`src/rtl/sd_spi_cmd.sv`:
```
// Purpose: SPI-mode SD command engine; power-up clock train, 48-bit command frames, R1 response capture.
// Latency: request accepted in IDLE; Busy the next cycle; pulse after (8+48+wait+8+8) or 80 SCK periods.
// Backpressure: CmdRdy=0 while a sequence runs; InitReq/CmdReq outside IDLE are ignored, not queued.
//
// Ports:
//   CK, RSTN                        50 MHz clock, asynchronous active-low reset
//   InitReq                         80 SCK with CS high (always slow divider)
//   CmdReq/CmdRdy                   command handshake; CmdIdx/CmdArg/CmdCrc/FastClk captured at accept
//   Busy                            sequence in progress
//   RespValid/RespTimeout/Resp      one-cycle completion pulse and R1 byte (8'hFF on timeout)
//   SdCkOut/SdCmdOut/SdCmdEn        SCK and MOSI pad nets
//   SdDat0In                        MISO from the card
//   SdDat3Out/SdDat3En              chip select (active low) pad nets
// Build option: define SD_CRC7_EN to generate the frame CRC7 internally (CmdCrc then ignored).
module sd_spi_cmd #(
  parameter int DIV_SLOW = 62,
  parameter int DIV_FAST = 1,
  parameter int NCR_MAX  = 16
) (
  input  logic        CK,
  input  logic        RSTN,
  input  logic        InitReq,
  input  logic        CmdReq,
  output logic        CmdRdy,
  input  logic        FastClk,
  input  logic [5:0]  CmdIdx,
  input  logic [31:0] CmdArg,
  input  logic [6:0]  CmdCrc,
  output logic        Busy,
  output logic        RespValid,
  output logic        RespTimeout,
  output logic [7:0]  Resp,
  output logic        SdCkOut,
  output logic        SdCmdOut,
  output logic        SdCmdEn,
  input  logic        SdDat0In,
  output logic        SdDat3Out,
  output logic        SdDat3En
);

  localparam int DMAX      = (DIV_SLOW > DIV_FAST) ? DIV_SLOW : DIV_FAST;
  localparam int DW        = $clog2(DMAX + 2);
  localparam int WAIT_BITS = NCR_MAX * 8;
  localparam int BW        = $clog2(((WAIT_BITS > 80) ? WAIT_BITS : 80) + 1);
  localparam logic [BW-1:0] CNT_MAX = '1;

  typedef enum logic [2:0] {
    S_IDLE, S_INIT, S_PRE, S_SEND, S_WAIT, S_RESP, S_TAIL
  } state_t;

  state_t          state_q, state_d;
  logic [DW-1:0]   div_q, div_cnt;
  logic            sck_q;
  logic [BW-1:0]   bit_cnt;
  logic [47:0]     shreg;
  logic [7:0]      resp_q;
  logic            tout_q, rvld_q, rto_q;
  logic            tick, rise, fall, last_bit, acc_init, acc_cmd;
  logic [6:0]      crc_field;

`ifdef SD_CRC7_EN
  logic [6:0] crc_q, crc_nxt;
  logic       crc_fb;
  // Serial CRC7, poly x^7+x^3+1, fed with the bit currently on MOSI.
  assign crc_fb    = shreg[47] ^ crc_q[6];
  assign crc_nxt   = {crc_q[5:3], crc_q[2] ^ crc_fb, crc_q[1:0], crc_fb};
  assign crc_field = 7'h00;
`else
  assign crc_field = CmdCrc;
`endif

  always_ff @(posedge CK or negedge RSTN) begin
    if (!RSTN) state_q <= S_IDLE;
    else       state_q <= state_d;
  end

  // Phase changes happen only on an SCK falling tick, so MOSI for the next
  // phase is set up a full half-period before the card samples it.
  always_comb begin
    state_d  = state_q;
    last_bit = 1'b0;
    tick     = (state_q != S_IDLE) && (div_cnt == div_q);
    rise     = tick && !sck_q;
    fall     = tick && sck_q;
    acc_init = (state_q == S_IDLE) && InitReq;
    acc_cmd  = (state_q == S_IDLE) && !InitReq && CmdReq;
    case (state_q)
      S_IDLE: begin
        if (acc_init)     state_d = S_INIT;
        else if (acc_cmd) state_d = S_PRE;
      end
      S_INIT: begin
        last_bit = (bit_cnt == BW'(79));
        if (fall && last_bit) state_d = S_IDLE;
      end
      S_PRE: begin
        last_bit = (bit_cnt == BW'(7));
        if (fall && last_bit) state_d = S_SEND;
      end
      S_SEND: begin
        last_bit = (bit_cnt == BW'(47));
        if (fall && last_bit) state_d = S_WAIT;
      end
      S_WAIT: begin
        // resp_q stays all-ones until the first 0 is shifted in.
        last_bit = !resp_q[0] || (bit_cnt == BW'(WAIT_BITS - 1));
        if (fall && last_bit) state_d = resp_q[0] ? S_TAIL : S_RESP;
      end
      S_RESP: begin
        last_bit = (bit_cnt == BW'(6));
        if (fall && last_bit) state_d = S_TAIL;
      end
      S_TAIL: begin
        last_bit = (bit_cnt == BW'(7));
        if (fall && last_bit) state_d = S_IDLE;
      end
      default: state_d = S_IDLE;
    endcase
  end

  always_ff @(posedge CK or negedge RSTN) begin
    if (!RSTN) begin
      div_q   <= '0;
      div_cnt <= '0;
      sck_q   <= 1'b0;
      bit_cnt <= '0;
      shreg   <= '0;
      resp_q  <= 8'hFF;
      tout_q  <= 1'b0;
      rvld_q  <= 1'b0;
      rto_q   <= 1'b0;
`ifdef SD_CRC7_EN
      crc_q   <= '0;
`endif
    end else begin
      rvld_q <= 1'b0;
      rto_q  <= 1'b0;
      if (acc_init || acc_cmd) begin
        div_q   <= (acc_cmd && FastClk) ? DW'(DIV_FAST) : DW'(DIV_SLOW);
        div_cnt <= '0;
        sck_q   <= 1'b0;
        bit_cnt <= '0;
        if (acc_cmd) begin
          shreg  <= {2'b01, CmdIdx, CmdArg, crc_field, 1'b1};
          resp_q <= 8'hFF;
          tout_q <= 1'b0;
`ifdef SD_CRC7_EN
          crc_q  <= '0;
`endif
        end
      end else if (state_q != S_IDLE) begin
        div_cnt <= tick ? '0 : div_cnt + 1'b1;
        if (rise) begin
          sck_q <= 1'b1;
          if (state_q == S_WAIT || state_q == S_RESP)
            resp_q <= {resp_q[6:0], SdDat0In};
        end
        if (fall) begin
          sck_q <= 1'b0;
          if (last_bit)                bit_cnt <= '0;
          else if (bit_cnt != CNT_MAX) bit_cnt <= bit_cnt + 1'b1;
          if (state_q == S_SEND) begin
`ifdef SD_CRC7_EN
            if (bit_cnt < BW'(40)) crc_q <= crc_nxt;
            // After the 40th bit the CRC slot moves to the top of the shifter.
            if (bit_cnt == BW'(39)) shreg <= {crc_nxt, shreg[39:0], 1'b1};
            else                    shreg <= {shreg[46:0], 1'b1};
`else
            shreg <= {shreg[46:0], 1'b1};
`endif
          end
          if (state_q == S_WAIT && last_bit && resp_q[0]) tout_q <= 1'b1;
          if (state_q == S_TAIL && last_bit) begin
            rvld_q <= !tout_q;
            rto_q  <= tout_q;
          end
        end
      end
    end
  end

  assign CmdRdy      = (state_q == S_IDLE);
  assign Busy        = (state_q != S_IDLE);
  assign RespValid   = rvld_q;
  assign RespTimeout = rto_q;
  assign Resp        = resp_q;
  assign SdCkOut     = sck_q;
  assign SdCmdOut    = (state_q == S_SEND) ? shreg[47] : 1'b1;
  assign SdCmdEn     = 1'b1;
  assign SdDat3Out   = !(state_q == S_PRE || state_q == S_SEND ||
                         state_q == S_WAIT || state_q == S_RESP);
  assign SdDat3En    = 1'b1;

endmodule

```
`config.mk`:
```
export PLATFORM = ihp-sg13g2
export DESIGN_NAME = sd_spi_cmd
export DESIGN_NICKNAME = d
export VERILOG_FILES = /design/src/rtl/sd_spi_cmd.sv
export SDC_FILE = /design/constraint.sdc
export NUM_CORES = 1
export LEC_CHECK = 0
export BUFFER_PORTS_ARGS = -buffer_cell sg13g2_buf_2
export CAP_MARGIN = 20
export CORE_ASPECT_RATIO = 2
export CORE_MARGIN = 20
export CORE_UTILIZATION = 42
export DETAILED_ROUTE_END_ITERATION = 6
export GPL_TIMING_DRIVEN = 0
export SYNTH_ARGS = -nofsm -noshare
export SYNTH_HDL_FRONTEND = slang
export SYNTH_SLANG_ARGS = --single-unit
```
`constraint.sdc`:
```
create_clock -name CK -period 3.8 [get_ports CK]
set_input_delay 0.19 -clock CK [delete_from_list [all_inputs] [get_ports CK]]
set_output_delay 0.19 -clock CK [all_outputs]
set_load 0.05 [all_outputs]
```
`ihp-sg13g2_excerpts/config.mk`:
```
# From ihp-sg13g2/config.mk (excerpt)
# A value set with ?= is a default, which the design's own settings replace.
export DONT_USE_CELLS += \
sg13g2_lgcp_1 \
sg13g2_sighold \
sg13g2_slgcp_1 \
sg13g2_dfrbp_2
export IO_PLACER_V ?= Metal2
export IO_PLACER_H ?= Metal3
export CORE_MARGIN ?= 17.5
export PLACE_DENSITY ?= 0.65
export MIN_ROUTING_LAYER    ?= Metal2
export MAX_ROUTING_LAYER    ?= Metal5
```
`ihp-sg13g2_excerpts/tech.lef`:
```
# From ihp-sg13g2/lef/sg13g2_tech.lef (excerpt)
LAYER Metal2
  TYPE ROUTING ;
  DIRECTION VERTICAL ;
  PITCH 0.48 ;
  WIDTH 0.20 ;
END Metal2
LAYER Metal3
  TYPE ROUTING ;
  DIRECTION HORIZONTAL ;
  PITCH 0.42 ;
  WIDTH 0.20 ;
END Metal3
LAYER Metal4
  TYPE ROUTING ;
  DIRECTION VERTICAL ;
  PITCH 0.48 ;
  WIDTH 0.20 ;
END Metal4
LAYER Metal5
  TYPE ROUTING ;
  DIRECTION HORIZONTAL ;
  PITCH 0.42 ;
  WIDTH 0.20 ;
END Metal5
# From ihp-sg13g2/lef/sg13g2_stdcell.lef (excerpt)
SITE CoreSite
  CLASS CORE ;
  SIZE 0.48 BY 3.78 ;
END CoreSite
```
`ihp-sg13g2_excerpts/setRC.tcl`:
```
# From ihp-sg13g2/setRC.tcl (excerpt)
# kohm/um and pF/um, for estimates until the routed wires are extracted.
set_layer_rc -layer Metal2 -resistance 2.53519E-03 -capacitance 1.69121E-04
set_layer_rc -layer Metal3 -resistance 1.54329E-03 -capacitance 1.82832E-04
set_layer_rc -layer Metal4 -resistance 6.31424E-04 -capacitance 1.66454E-04
set_layer_rc -layer Metal5 -resistance 6.84051E-04 -capacitance 8.57431E-05
set_wire_rc -signal -resistance 2.07259E-03 -capacitance 1.73072E-04
set_wire_rc -clock -resistance 2.48603E-03 -capacitance 1.44812E-04
```
`ihp-sg13g2_excerpts/cells.lib`:
```
/* Excerpt of the cell library that the flow read, with its values unchanged. Cells: for some kinds
   of gate, the type with the most total area after synthesis of run 1. It also covers part of the
   worst setup path after layout of run 1. Delay tables are given for some arcs of that path, cut to
   the rows and columns near its slews and loads. The other tables are samples, cut to their first
   index points. Other cells, attributes and tables are omitted. */
/* ihp-sg13g2/lib/sg13g2_stdcell_typ_1p20V_25C.lib */
library (sg13g2_stdcell_typ_1p20V_25C) {
  delay_model : table_lookup;
  capacitive_load_unit (1,pf);
  leakage_power_unit : "1pW";
  time_unit : "1ns";
  voltage_unit : "1V";
  nom_temperature : 25;
  nom_voltage : 1.2;
  operating_conditions (sg13g2_stdcell_typ_1p20V_25C) {
    process : 1;
    temperature : 25;
    voltage : 1.2;
  }
  lu_table_template (TIMING_DELAY_7x7ds1) {
    variable_1 : input_net_transition;
    variable_2 : total_output_net_capacitance;
  }
  power_lut_template (passive_POWER_7x1ds1) {
    variable_1 : input_transition_time;
  }
  cell (sg13g2_a21oi_1) {
    area : 9.072;
    cell_leakage_power : 114.477;
    pin (Y) {
      direction : "output";
      function : "!((A1*A2)+B1)";
    }
    pin (A1) {
      direction : "input";
      capacitance : 0.00301392;
    }
    pin (A2) {
      direction : "input";
      capacitance : 0.00304949;
    }
    pin (B1) {
      direction : "input";
      capacitance : 0.00287829;
    }
  }
  cell (sg13g2_and2_1) {
    area : 9.072;
    cell_leakage_power : 137.61;
    pin (X) {
      direction : "output";
      function : "(A*B)";
    }
    pin (A) {
      direction : "input";
      capacitance : 0.00254256;
    }
    pin (B) {
      direction : "input";
      capacitance : 0.00253612;
    }
  }
  cell (sg13g2_dfrbpq_1) {
    area : 48.9888;
    cell_leakage_power : 510.516;
    pin (Q) {
      direction : "output";
      function : "IQ";
    }
    pin (CLK) {
      direction : "input";
      capacitance : 0.00276968;
      internal_power () {
        rise_power (passive_POWER_7x1ds1) {
          index_1 ("0.0186, 0.0966, 0.174");
          values ( \
            "0.0110468, 0.0106605, 0.0106869" \
          );
        }
      }
    }
    pin (D) {
      direction : "input";
      capacitance : 0.00141962;
    }
    pin (RESET_B) {
      direction : "input";
      capacitance : 0.00508666;
    }
    ff (IQ,IQN) {
      clear : "RESET_B'";
      clocked_on : "CLK";
      next_state : "D";
    }
  }
  cell (sg13g2_inv_4) {
    area : 10.8864;
    pin (Y) {
      direction : "output";
      function : "!(A)";
      timing () {
        related_pin : "A";
        timing_sense : negative_unate;
        timing_type : combinational;
        cell_rise (TIMING_DELAY_7x7ds1) {
          index_1 ("0.0966, 0.174, 0.3294");
          index_2 ("0.001, 0.0936");
          values ( \
            "0.031066, 0.126824", \
            "0.0379709, 0.16034", \
            "0.0459545, 0.212193" \
          );
        }
      }
    }
    pin (A) {
      direction : "input";
      capacitance : 0.0112211;
    }
  }
  cell (sg13g2_nand2_2) {
    area : 10.8864;
    pin (Y) {
      direction : "output";
      function : "!(A*B)";
      timing () {
        related_pin : "B";
        timing_sense : negative_unate;
        timing_type : combinational;
        cell_fall (TIMING_DELAY_7x7ds1) {
          index_1 ("0.0186, 0.0966, 0.174, 0.3294, 0.6408");
          index_2 ("0.001, 0.0468");
          values ( \
            "0.0335398, 0.133185", \
            "0.0573555, 0.170153", \
            "0.0707263, 0.201703", \
            "0.0874377, 0.253501", \
            "0.109149, 0.33448" \
          );
        }
      }
    }
    pin (A) {
      direction : "input";
      capacitance : 0.00559162;
    }
    pin (B) {
      direction : "input";
      capacitance : 0.00571313;
    }
  }
  cell (sg13g2_nor2_2) {
    area : 10.8864;
    pin (Y) {
      direction : "output";
      function : "!(A+B)";
      timing () {
        related_pin : "B";
        timing_sense : negative_unate;
        timing_type : combinational;
        cell_rise (TIMING_DELAY_7x7ds1) {
          index_1 ("0.0966, 0.174, 0.3294");
          index_2 ("0.001, 0.0234");
          values ( \
            "0.0515849, 0.133242", \
            "0.062146, 0.161613", \
            "0.0767924, 0.204997" \
          );
        }
      }
    }
    pin (A) {
      direction : "input";
      capacitance : 0.00580332;
    }
    pin (B) {
      direction : "input";
      capacitance : 0.00560432;
    }
  }
  cell (sg13g2_o21ai_1) {
    area : 9.072;
    cell_leakage_power : 126.64;
    pin (Y) {
      direction : "output";
      function : "!((A1+A2)*B1)";
    }
    pin (A1) {
      direction : "input";
      capacitance : 0.00337155;
    }
    pin (A2) {
      direction : "input";
      capacitance : 0.0033406;
    }
    pin (B1) {
      direction : "input";
      capacitance : 0.00320963;
    }
  }
  cell (sg13g2_or3_1) {
    area : 12.7008;
    pin (X) {
      direction : "output";
      function : "(A+B+C)";
      timing () {
        related_pin : "B";
        timing_sense : positive_unate;
        timing_type : combinational;
        cell_rise (TIMING_DELAY_7x7ds1) {
          index_1 ("0.0186, 0.0966, 0.174");
          index_2 ("0.001, 0.0234, 0.039");
          values ( \
            "0.0619402, 0.128653, 0.172164", \
            "0.100845, 0.168181, 0.211721", \
            "0.126526, 0.195142, 0.23864" \
          );
        }
      }
    }
    pin (A) {
      direction : "input";
      capacitance : 0.00259423;
    }
    pin (B) {
      direction : "input";
      capacitance : 0.00252763;
    }
    pin (C) {
      direction : "input";
      capacitance : 0.00240308;
    }
  }
}
```
# ---- Cells and area after synthesis of run 1, for the excerpt's cell types
# cell count area_um2
set synth_cell_usage {}
lappend synth_cell_usage {dfrbpq_1 79 3870.1}
lappend synth_cell_usage {o21ai_1 75 680.4}
lappend synth_cell_usage {a21oi_1 53 480.8}
lappend synth_cell_usage {and2_1 50 453.6}
lappend synth_cell_usage {nand2_2 31 337.5}
lappend synth_cell_usage {or3_1 1 12.7}
lappend synth_cell_usage {inv_4 1 10.9}
lappend synth_cell_usage {nor2_2 1 10.9}
lappend synth_cell_usage {{types not in the excerpt (29)} 202 2189.6}
lappend synth_cell_usage {total 493 8046.5}

# ---- Slew, load and delay along the final worst setup path of run 1
# Loads are pin plus wire capacitance. Wire resistance can move a delay away from a plain table lookup.
dict set report layout_launch {
  path_type {reg2reg}
  launch_clock_arrival_ns 0.2928
}
# cell pins edge_in_out wire_delay_in_ns input_slew_ns load_cap_pF cell_delay_ns t_out_ns
set layout_path_arcs {}
lappend layout_path_arcs {dfrbpq_1 {CLK to Q} {rise to fall} 0.0000 0.0267 0.0094 0.1787 0.4716}
lappend layout_path_arcs {buf_8 {A to X} {fall to fall} 0.0001 0.0376 0.0119 0.0759 0.5476}
lappend layout_path_arcs {buf_1 {A to X} {fall to fall} 0.0001 0.0207 0.0418 0.1494 0.6971}
lappend layout_path_arcs {nor2_2 {B to Y} {fall to rise} 0.0010 0.1341 0.0150 0.1130 0.8111}
lappend layout_path_arcs {nand2_2 {B to Y} {rise to fall} 0.0001 0.0945 0.0302 0.1280 0.9392}
lappend layout_path_arcs {inv_4 {A to Y} {fall to rise} 0.0003 0.1041 0.0324 0.0646 1.0041}
lappend layout_path_arcs {or3_1 {B to X} {rise to rise} 0.0008 0.0531 0.0093 0.1039 1.1088}
lappend layout_path_arcs {buf_8 {A to X} {rise to rise} 0.0000 0.0494 0.0341 0.0837 1.1926}
lappend layout_path_arcs {nor3_2 {C to Y} {rise to fall} 0.0005 0.0307 0.0127 0.0397 1.2328}
lappend layout_path_arcs {o21ai_1 {A1 to Y} {fall to rise} 0.0001 0.0565 0.0049 0.1081 1.3410}
lappend layout_path_arcs {buf_4 {A to X} {rise to rise} 0.0000 0.0848 0.0323 0.1319 1.4729}
lappend layout_path_arcs {buf_16 {A to X} {rise to rise} 0.0004 0.0492 0.0258 0.0756 1.5490}
lappend layout_path_arcs {buf_1 {A to X} {rise to rise} 0.0001 0.0217 0.1264 0.4017 1.9509}
lappend layout_path_arcs {buf_16 {A to X} {rise to rise} 0.0026 0.5150 0.0294 0.1892 2.1428}
lappend layout_path_arcs {buf_1 {A to X} {rise to rise} 0.0002 0.0431 0.0664 0.2455 2.3885}
lappend layout_path_arcs {nand2_2 {B to Y} {rise to fall} 0.0005 0.2740 0.0038 0.0907 2.4797}
lappend layout_path_arcs {o21ai_1 {B1 to Y} {fall to rise} 0.0000 0.0530 0.0056 0.0543 2.5340}
dict set report layout_capture {
  t_arrival_ns 2.5341
  required_ns 3.9540
  path_slack_ns 1.4199
}

==> results of run 1 <==
[metal layers]
| layer | track usage, % | up-vias | wire length [µm] |
|---|---|---|---|
| Metal4 | 0.175 | 0 | 652 |
| Metal2 | 20.2 | 1731 | 9050 |
| Metal3 | 9.89 | 89 | 6430 |
| Metal1 | - | 1961 | - |
| Metal5 | 0 | - | 0 |
[power breakdown]
group | total (mW) | switching (mW) | internal [mW]
Combinational | 0.0453 | 0.0254 | 0.0198
Clock | 0.895 | 0.265 | 0.630
Sequential | 1.12 | 0.00102 | 1.12
Total | 2.06 | 0.291 | 1.76
[cell usage after synthesis, types with 8 or more instances]
master / n / area [µm²]
nand2b_1: 12 / 109
dfrbpq_1: 79 / 3870
inv_1: 22 / 120
nand2_2: 31 / 337
o21ai_1: 75 / 680
buf_1: 15 / 109
and2_1: 50 / 454
buf_16: 8 / 363
a22oi_1: 9 / 97.6
a21oi_1: 53 / 481
nand2_1: 41 / 298
nor2_1: 18 / 131
[stage by stage]
| stage | instances | hold WS (ns) |
|---|---|---|
| 2_1_floorplan | 494 | 0.244 |
| 3_3_place_gp | 559 | 0.255 |
| 3_5_place_dp | 600 | 0.257 |
| 4_1_cts | 618 | 0.0420 |
| 5_1_grt | 618 | 0.0401 |
| 6_report | 618 | 0.0505 |
[sequential cells by signal (all words and copies together), names as in the netlist]
name / flops
state_q: 3
bit_cnt: 8
SdCkOut: 1
tout_q: 1
div_q: 2
shreg: 48
div_cnt: 6
Resp: 8
RespTimeout: 1
RespValid: 1
[worst max-delay path, cell delays in order, from the launching register on]
cell      delay (ns)
dfrbpq_1        0.18
buf_8           0.08
buf_1           0.15
nor2_2          0.11
nand2_2         0.13
inv_4           0.06
or3_1           0.10
buf_8           0.08
nor3_2          0.04
o21ai_1         0.11
buf_4           0.13
buf_16          0.08
buf_1           0.40
buf_16          0.19
buf_1           0.25
nand2_2         0.09
o21ai_1         0.05
[cell usage in the layout, fill, tap and decap left out, types with 6 or more instances in the layout]
cell type	instances
nand3b_1	6
and2_1	50
o21ai_1	75
nand2b_1	12
dfrbpq_1	79
a22oi_1	9
nand2_1	41
inv_1	23
nand4_1	7
a21oi_1	53
nor2_1	18
buf_16	24
buf_2	72
buf_1	56
or2_1	6
nand2_2	31
buf_8	6
a21o_1	7
[final cells by class]
| type | instances | area [µm²] |
|---|---|---|
| multi-input cells | 349 | 3310 |
| flip-flops and latches | 79 | 3870 |
| clock inverters | 1 | 5.44 |
| clock buffers | 17 | 749 |
| plain buffers | 40 | 726 |
| inverters | 24 | 138 |
| fillers | 1074 | 9090 |
| repair buffers | 106 | 887 |
| tie cells | 2 | 14.5 |
[cell families after synthesis]
logic type	Yosys count	synth area share (%)
AND/OR/NAND/NOR	198	22.9
AO/OA/AOI/OAI	145	16.9
multiplexers	3	0.676
XOR/XNOR	3	0.541
other	1	0.0902
flip-flops	79	48.1
buffers and inverters	64	10.7
[path summary, 6_finish.rpt]
check                                 end  slack (ns)  depth (start not counted)
worst max-delay path            shreg[10]        1.42                         16
worst max register to register  shreg[10]        1.42                         16
worst min-delay path             div_q[4]        0.05                          2
max in group asynchronous         Resp[1]        2.95                          4
min in group asynchronous       shreg[47]        0.43                          3
worst min register to register  RespValid        0.26                          1
==> run_results.csv, run 1 <==
group,metric,value,unit
outcome,status,"finished with violations",
outcome,violations,"fanout limit",
worst_setup_path,critPathArrivalTime,2.53,ns
worst_setup_path,worst_ep_required_time,3.95,ns
yosys,synth_warnings,1,
die,die_h,236,µm
grt,antenna_found_initial,0,
worst_setup_path,criticalPathCategory,"flop to flop",
cells_and_area,antenna_cells,0,
yosys,synth_ff_type,"dfrbpq_1",
sta,final.setup.worst_slack,1.42,ns
placement,dp_hpwl,12.9,mm
pwr,fin_total_pwr,2.06,mW
placement,placed_area,8940,µm²
sta,clock.fmax,420,MHz
placement,place_ws,1.42,ns
worst_setup_path,r2r-start,"state_q[2]",
die,fp.coreArea,18800,µm²
worst_setup_path,start_kind,"flop",
yosys,synth-seq-cells,79,
die,io_pins,68,
routing,vias,3781,
yosys,postSynthCellCount,493,
yosys,synth.distinct_cells,37,
sta,layout_min_cycle_time,2.38,ns
sta,fin_setup_tns,0,ns
grt,grt_pass1_wl,25.9,mm
worst_setup_path,crit_fanout,8,
routing,dr.pass1.iters,4,
routing,viasPerCell,6.12,
yosys,synth_area,8050,µm²
sta,drv_fanout,1,
worst_setup_path,endpoint_kind,"flop",
clock_tree,max-clock-path-buffers,2,
routing,drt_iter0_drc,202,
cells_and_area,fin_nets,670,
clock_tree,cts.sinks,79,
flow_run,timing.max_cap.violations,0,
pwr,ir_drop,3.30,mV
die,row_count,51,
grt,grt_use_total,7.20,%
clock_tree,cts_made_buffers,17,
sta,hold_viol,0,
sta,tightest_slew,0.515,ns
min_path,min_path_type,"input pin to flop",
placement,gp_congestion,0.538,
die,well_tap_count,0,
clock_tree,clk_latency,0.30,ns
worst_setup_path,cp-startpoint,"state_q[2]",
clock_tree,htreeDepth,4,
routing,drtAntennaViolNets,0,
die,fp.dieArea,32500,µm²
routing,routed_wirelength,16.1,mm
sta,setup_viol,0,
cells_and_area,final_core_util,51.6,%
grt,grt_max_degree,17,
sta,rsz0062_at_grt,"no",
sta,timing.final.crit_share,62.6,%
grt,grt_pass1_vias,3905,
routing,wl_per_cell,26.1,µm
pwr,powerDensity,212,nW/µm²
yosys,post_synth.cell_area_avg,16.3,µm²
sta,slew_headroom,79.5,%
min_path,hp-start,"FastClk",
placement,io_buffers,65,
clock_tree,cts_hold_buf,0,
cells_and_area,design_area,9700,µm²
sta,finClkSkew,0.00696,ns
die,die_w,138,µm
clock_tree,clk_pin_slew,0.03,ns
clock_tree,ctsResizeCount,0,
clock_tree,cts_tree,"done",
grt,overflow,0,
sta,slew_viol_final,0,
yosys,ys_seq_area_share,48.1,%
clock_tree,cts_root_buffer,"buf_8",
pwr,p_leak,635,nW
clock_tree,post-cts-setup-buffers,0,
cells_and_area,drive_gt1_share,23.1,%
die,start_util,42.8,%
routing,drc_errors,0,
cells_and_area,syn2layout_area_growth,20.5,%
Power figures use the tool's default switching activity.
==> inputs of run 2 (changes only) <==
- clock period: 3.8 -> 2.25 ns (I/O delays scaled with it)
==> run_results.csv, run 2 (synthesis results as in run 1) <==
group,metric,value,unit
routing,drtAntennaViolNets,0,
placement,place_ws,-0.131,ns
die,well_tap_count,0,
clock_tree,htreeDepth,4,
grt,grt_pass1_wl,25.9,mm
worst_setup_path,r2r-start,"state_q[2]",
die,fp.coreArea,18800,µm²
cells_and_area,final_core_util,51.9,%
worst_setup_path,start_kind,"flop",
min_path,hold_path_depth,3,
clock_tree,post-cts-setup-buffers,0,
clock_tree,cts.sinks,79,
grt,grt_use_total,7.21,%
cells_and_area,fin_nets,673,
clock_tree,max-clock-path-buffers,2,
sta,slew_headroom,89.6,%
sta,timing.final.crit_share,91.3,%
sta,drv_fanout,1,
routing,route.metal3.wl,6.43,mm
worst_setup_path,crit_fanout,8,
pwr,powerDensity,357,nW/µm²
cells_and_area,top_register,"shreg",
routing,routed_wirelength,16.2,mm
min_path,hold-path-endpoint,"shreg[42]",
cells_and_area,multiInputGateArea,3310,µm²
pwr,combPwrFrac,2.3,%
cells_and_area,largest_register_ff_count,48,
clock_tree,cts_made_buffers,17,
cells_and_area,syn2layout_area_growth,21.2,%
pwr,clkPwrFrac,43.5,%
clock_tree,cts_root_buffer,"buf_8",
outcome,violations,"fanout limit",
worst_setup_path,reg2reg_depth,16,
cells_and_area,antenna_cells,0,
cells_and_area,layout_commonest_cell,"dfrbpq_1",
pwr,p_sw,494,µW
worst_setup_path,reg2reg_to,"shreg[15]",
worst_setup_path,worst_ep_required_time,2.41,ns
routing,drt_iter0_drc,190,
pwr,p_seq_share,54.2,%
sta,tightest_slew,0.261,ns
grt,antenna_found_initial,0,
flow_run,timing.max_cap.violations,0,
sta,finClkSkew,0.00740,ns
sta,final.setup.worst_slack,0.196,ns
die,die_h,236,µm
clock_tree,cts_tree,"done",
pwr,p_leak,632,nW
sta,slew_viol_final,0,
clock_tree,clk_latency,0.30,ns
min_path,hp-start,"CmdIdx[2]",
routing,viasPerCell,6.08,
die,row_count,51,
routing,drt-metal2-wl,9.24,mm
sta,rsz0062_at_grt,"no",
worst_setup_path,reg2reg_setup_slack,0.20,ns
sta,setup_viol,0,
grt,grt_pass1_vias,3916,
sta,layout_min_cycle_time,2.05,ns
clock_tree,clk_pin_slew,0.03,ns
cells_and_area,fillCellCount,1071,
pwr,p_int,2.98,mW
die,start_util,42.8,%
die,io_pins,68,
sta,hold_viol,0,
routing,wl_metal4,498,µm
die,fp.dieArea,32500,µm²
grt,overflow,0,
worst_setup_path,critPathArrivalTime,2.21,ns
placement,dp_hpwl,12.9,mm
sta,clock.fmax,487,MHz
cells_and_area,regArea,3870,µm²
cells_and_area,drive_gt1_share,23.5,%
placement,io_buffers,65,
routing,vias,3776,
pwr,ir_drop,5.57,mV
routing,drc_errors,0,
worst_setup_path,endpoint_kind,"flop",
pwr,switching_share,14.2,%
placement,gp_congestion,0.538,
outcome,status,"finished with violations",
min_path,min_path_type,"input pin to flop",
worst_setup_path,criticalPathCategory,"flop to flop",
cells_and_area,final_cell_mix,"dfrbpq_1 (79), o21ai_1 (75), buf_2 (74), buf_1 (53), a21oi_1 (53)",
die,die_w,138,µm
routing,wl_per_cell,26.0,µm
routing,dr.pass1.iters,4,
grt,grt_max_degree,17,
-- run 2: changes by cell type in the layout (fill, tap and decap cells not counted) --
cell	before	now
dlygate4sd3_1	0	3
buf_4	5	6
buf_2	72	74
buf_1	56	53
-- run 2: cell type report --
| class | count | share of cell area (%) |
|---|---|---|
| Buffer | 40 | 7.44 |
| Clock buffer | 17 | 7.68 |
| Clock inverter | 1 | 0.0558 |
| Inverter | 24 | 1.41 |
| Multi-Input combinational cell | 349 | 33.9 |
| Sequential cell | 79 | 39.7 |
| Tie cell | 2 | 0.149 |
| Timing Repair Buffer | 109 | 9.71 |
-- run 2: power groups by stage --
| stage | registers (mW) | clock network, mW | logic, mW |
|---|---|---|---|
| floorplan | 1.90 | 0 | 0.0162 |
| global placement | 1.90 | 0 | 0.0704 |
| detailed placement | 1.90 | 0 | 0.0775 |
| CTS | 1.89 | 1.53 | 0.0801 |
| global route | 1.88 | 1.60 | 0.0873 |
| finish | 1.89 | 1.51 | 0.0798 |
-- run 2: per-layer routing --
metal / share of wire, % / vias up / global-route usage (%)
Metal5: 0 / - / 0
Metal4: 3.1 / 0 / 0.175
Metal2: 57 / 1735 / 20.2
Metal1: - / 1969 / -
Metal3: 40 / 72 / 9.92
-- run 2: worst max-delay path by stage --
stage	start	to	slack [ns]	cells after the start
floorplan	state_q[2]	shreg[44]	0.76	13
global placement	div_cnt[1]	Resp[6]	0.81	10
detailed placement	state_q[2]	shreg[10]	-0.13	16
CTS	state_q[2]	shreg[10]	0.06	16
global route	state_q[2]	shreg[15]	0.003	16
finish	state_q[2]	shreg[15]	0.20	16
-- run 2: worst max-delay path, cell delays in order (launching register included) --
cell and delay (ns):
dfrbpq_1 0.18, buf_8 0.08, buf_1 0.15, nor2_2 0.11
nand2_2 0.13, inv_4 0.07, or3_1 0.10, buf_8 0.08
nor3_2 0.04, o21ai_1 0.11, buf_4 0.13, buf_16 0.08
buf_4 0.17, buf_16 0.11, buf_1 0.23, nand2_2 0.09
o21ai_1 0.05
-- run 2: metrics by stage --
step | TNS (ns) | cell area, µm² | instances | power [mW] | hold slack (ns)
2_1_floorplan | 0 | 8050 | 494 | 1.92 | 0.192
3_3_place_gp | 0 | 8640 | 559 | 1.97 | 0.255
3_5_place_dp | -2.48 | 8940 | 600 | 1.98 | 0.257
4_1_cts | 0 | 9730 | 620 | 3.50 | 0.00777
5_1_grt | 0 | 9760 | 621 | 3.57 | 0.00267
6_report | 0 | 9760 | 621 | 3.48 | 0.0300
-- run 2: repair_timing --
item | in CTS | in global routing
hold endpoints to repair | 2 | 1
endpoints found under the setup margin | 32 | 26
gates resized for setup | 1 | 3
hold buffers | 2 | 1
==> inputs of run 3 (changes only) <==
- CORE_UTILIZATION: 42 -> 50
- PLACE_DENSITY: not set -> 0.72
==> run_results.csv, run 3 (synthesis results as in run 1) <==
group,metric,value,unit
outcome,status,"finished with violations",
outcome,violations,"fanout limit",
routing,top_layer,"Metal4",
worst_setup_path,criticalPathCategory,"flop to flop",
sta,finClkSkew,0.00612,ns
routing,route.metal3.wl,6.10,mm
sta,final.setup.worst_slack,0.184,ns
die,row_count,46,
worst_setup_path,worstPathCellList,"buf_8, buf_1, nor2_2, nand2_2, inv_4, or3_1, buf_8, nor3_2, o21ai_1, buf_4, buf_16, buf_2, buf_16, buf_1, o21ai_1",
clock_tree,cts_tree,"done",
placement,dp_hpwl,13.1,mm
cells_and_area,top_register,"shreg",
pwr,ir_drop,3.44,mV
worst_setup_path,start_kind,"flop",
flow_run,timing.max_cap.violations,0,
sta,rsz0062_at_grt,"no",
worst_setup_path,crit_family,"buffers and inverters",
pwr,fin_total_pwr,3.48,mW
cells_and_area,design_area,9740,µm²
clock_tree,cts.sinks,79,
die,io_pins,68,
sta,fin_setup_tns,0,ns
cells_and_area,fin_nets,673,
routing,wl_metal4,879,µm
placement,placed_area,8950,µm²
cells_and_area,antenna_cells,0,
routing,routed_wirelength,16.3,mm
clock_tree,clk_pin_slew,0.03,ns
worst_setup_path,crit_fanout,8,
die,well_tap_count,0,
die,fp.coreArea,15500,µm²
sta,drv_fanout,1,
routing,dr.pass1.iters,4,
worst_setup_path,worst_ep_required_time,2.41,ns
routing,drt_iter0_drc,226,
sta,timing.final.crit_share,91.8,%
clock_tree,cts_root_buffer,"buf_8",
sta,holdWs,0.0292,ns
placement,placed_cells_incl_taps,601,
die,die_h,219,µm
cells_and_area,layout_commonest_cell,"dfrbpq_1",
routing,wl_per_cell,26.3,µm
clock_tree,max-clock-path-buffers,2,
routing,viasPerCell,6.16,
cells_and_area,drive_gt1_share,23.7,%
pwr,p_leak,427,nW
grt,grt_max_degree,17,
min_path,min_path_type,"input pin to flop",
grt,grt_pass1_vias,3824,
routing,drt-metal2-wl,9.34,mm
clock_tree,htreeDepth,4,
routing,drtAntennaViolNets,0,
grt,grt_use_total,8.18,%
sta,layout_min_cycle_time,2.07,ns
cells_and_area,final_cell_mix,"dfrbpq_1 (79), buf_2 (76), o21ai_1 (75), buf_1 (53), a21oi_1 (53)",
cells_and_area,largest_register_ff_count,48,
grt,overflow,0,
pwr,powerDensity,357,nW/µm²
sta,setup_viol,0,
clock_tree,cts_made_buffers,17,
placement,io_buffers,65,
worst_setup_path,slowest_stage,"buf_2",
grt,grt_pass1_wl,25.7,mm
worst_setup_path,critPathArrivalTime,2.22,ns
routing,drc_errors,0,
cells_and_area,final_core_util,62.8,%
sta,hold_viol,0,
sta,slew_headroom,89.8,%
cells_and_area,syn2layout_area_growth,21.1,%
cells_and_area,final_cells,621,
sta,slew_viol_final,0,
sta,clock.fmax,484,MHz
die,die_w,130,µm
worst_setup_path,cp.buffers_inverters,9,
worst_setup_path,critical_path.max_stage_delay,0.20,ns
grt,antenna_found_initial,0,
die,fp.dieArea,28500,µm²
placement,place_ws,-0.116,ns
clock_tree,clk_latency,0.30,ns
placement,gp_congestion,0.534,
worst_setup_path,endpoint_kind,"flop",
sta,tightest_slew,0.255,ns
die,start_util,51.8,%
routing,vias,3825,
-- run 3: changes by cell type in the layout (fill, tap and decap cells not counted) --
cell,before,now
dlygate4sd3_1,3,2
buf_2,74,76
buf_4,6,5
-- run 3: final timing paths --
check	start	endpoint	slack (ns)	cells after the start
min	CmdArg[9]	shreg[17]	0.03	3
max reg2reg	state_q[2]	shreg[44]	0.18	15
min in group asynchronous	RSTN	SdCkOut	0.37	3
min reg2reg	tout_q	RespValid	0.26	1
max in group asynchronous	RSTN	bit_cnt[2]	1.41	5
max	state_q[2]	shreg[44]	0.18	15
-- run 3: report_power, final --
group | internal, mW | switching, mW | total (mW)
Sequential | 1.88 | 0.00188 | 1.89
Combinational | 0.0355 | 0.0433 | 0.0789
Clock | 1.06 | 0.451 | 1.51
-- run 3: timing repair --
item                                    4_1_cts  5_1_grt
hold buffers                                  2        0
endpoints found under the setup margin       31       24
hold endpoints to repair                      2        0
setup buffers                                 0        0
pin swaps                                     0        0
gates resized for setup                       1        3
-- run 3: worst min-delay path, stage by stage --
cell	delay (ns)
buf_2	0.06
a21oi_1	0.07
o21ai_1	0.05
-- run 3: layout make-up --
type                    instances  area (µm²)
clock buffers                  17         749
plain buffers                  40         726
flip-flops and latches         79        3870
inverters                      24         138
fillers                       814        5780
repair buffers                109         934
multi-input cells             349        3310
clock inverters                 1        5.44
tie cells                       2        14.5
-- run 3: layer usage --
| metal | global-route usage, % | vias up |
|---|---|---|
| Metal1 | - | 1974 |
| Metal2 | 23.6 | 1746 |
| Metal3 | 10.7 | 105 |
| Metal4 | 0.367 | 0 |
| Metal5 | 0 | - |
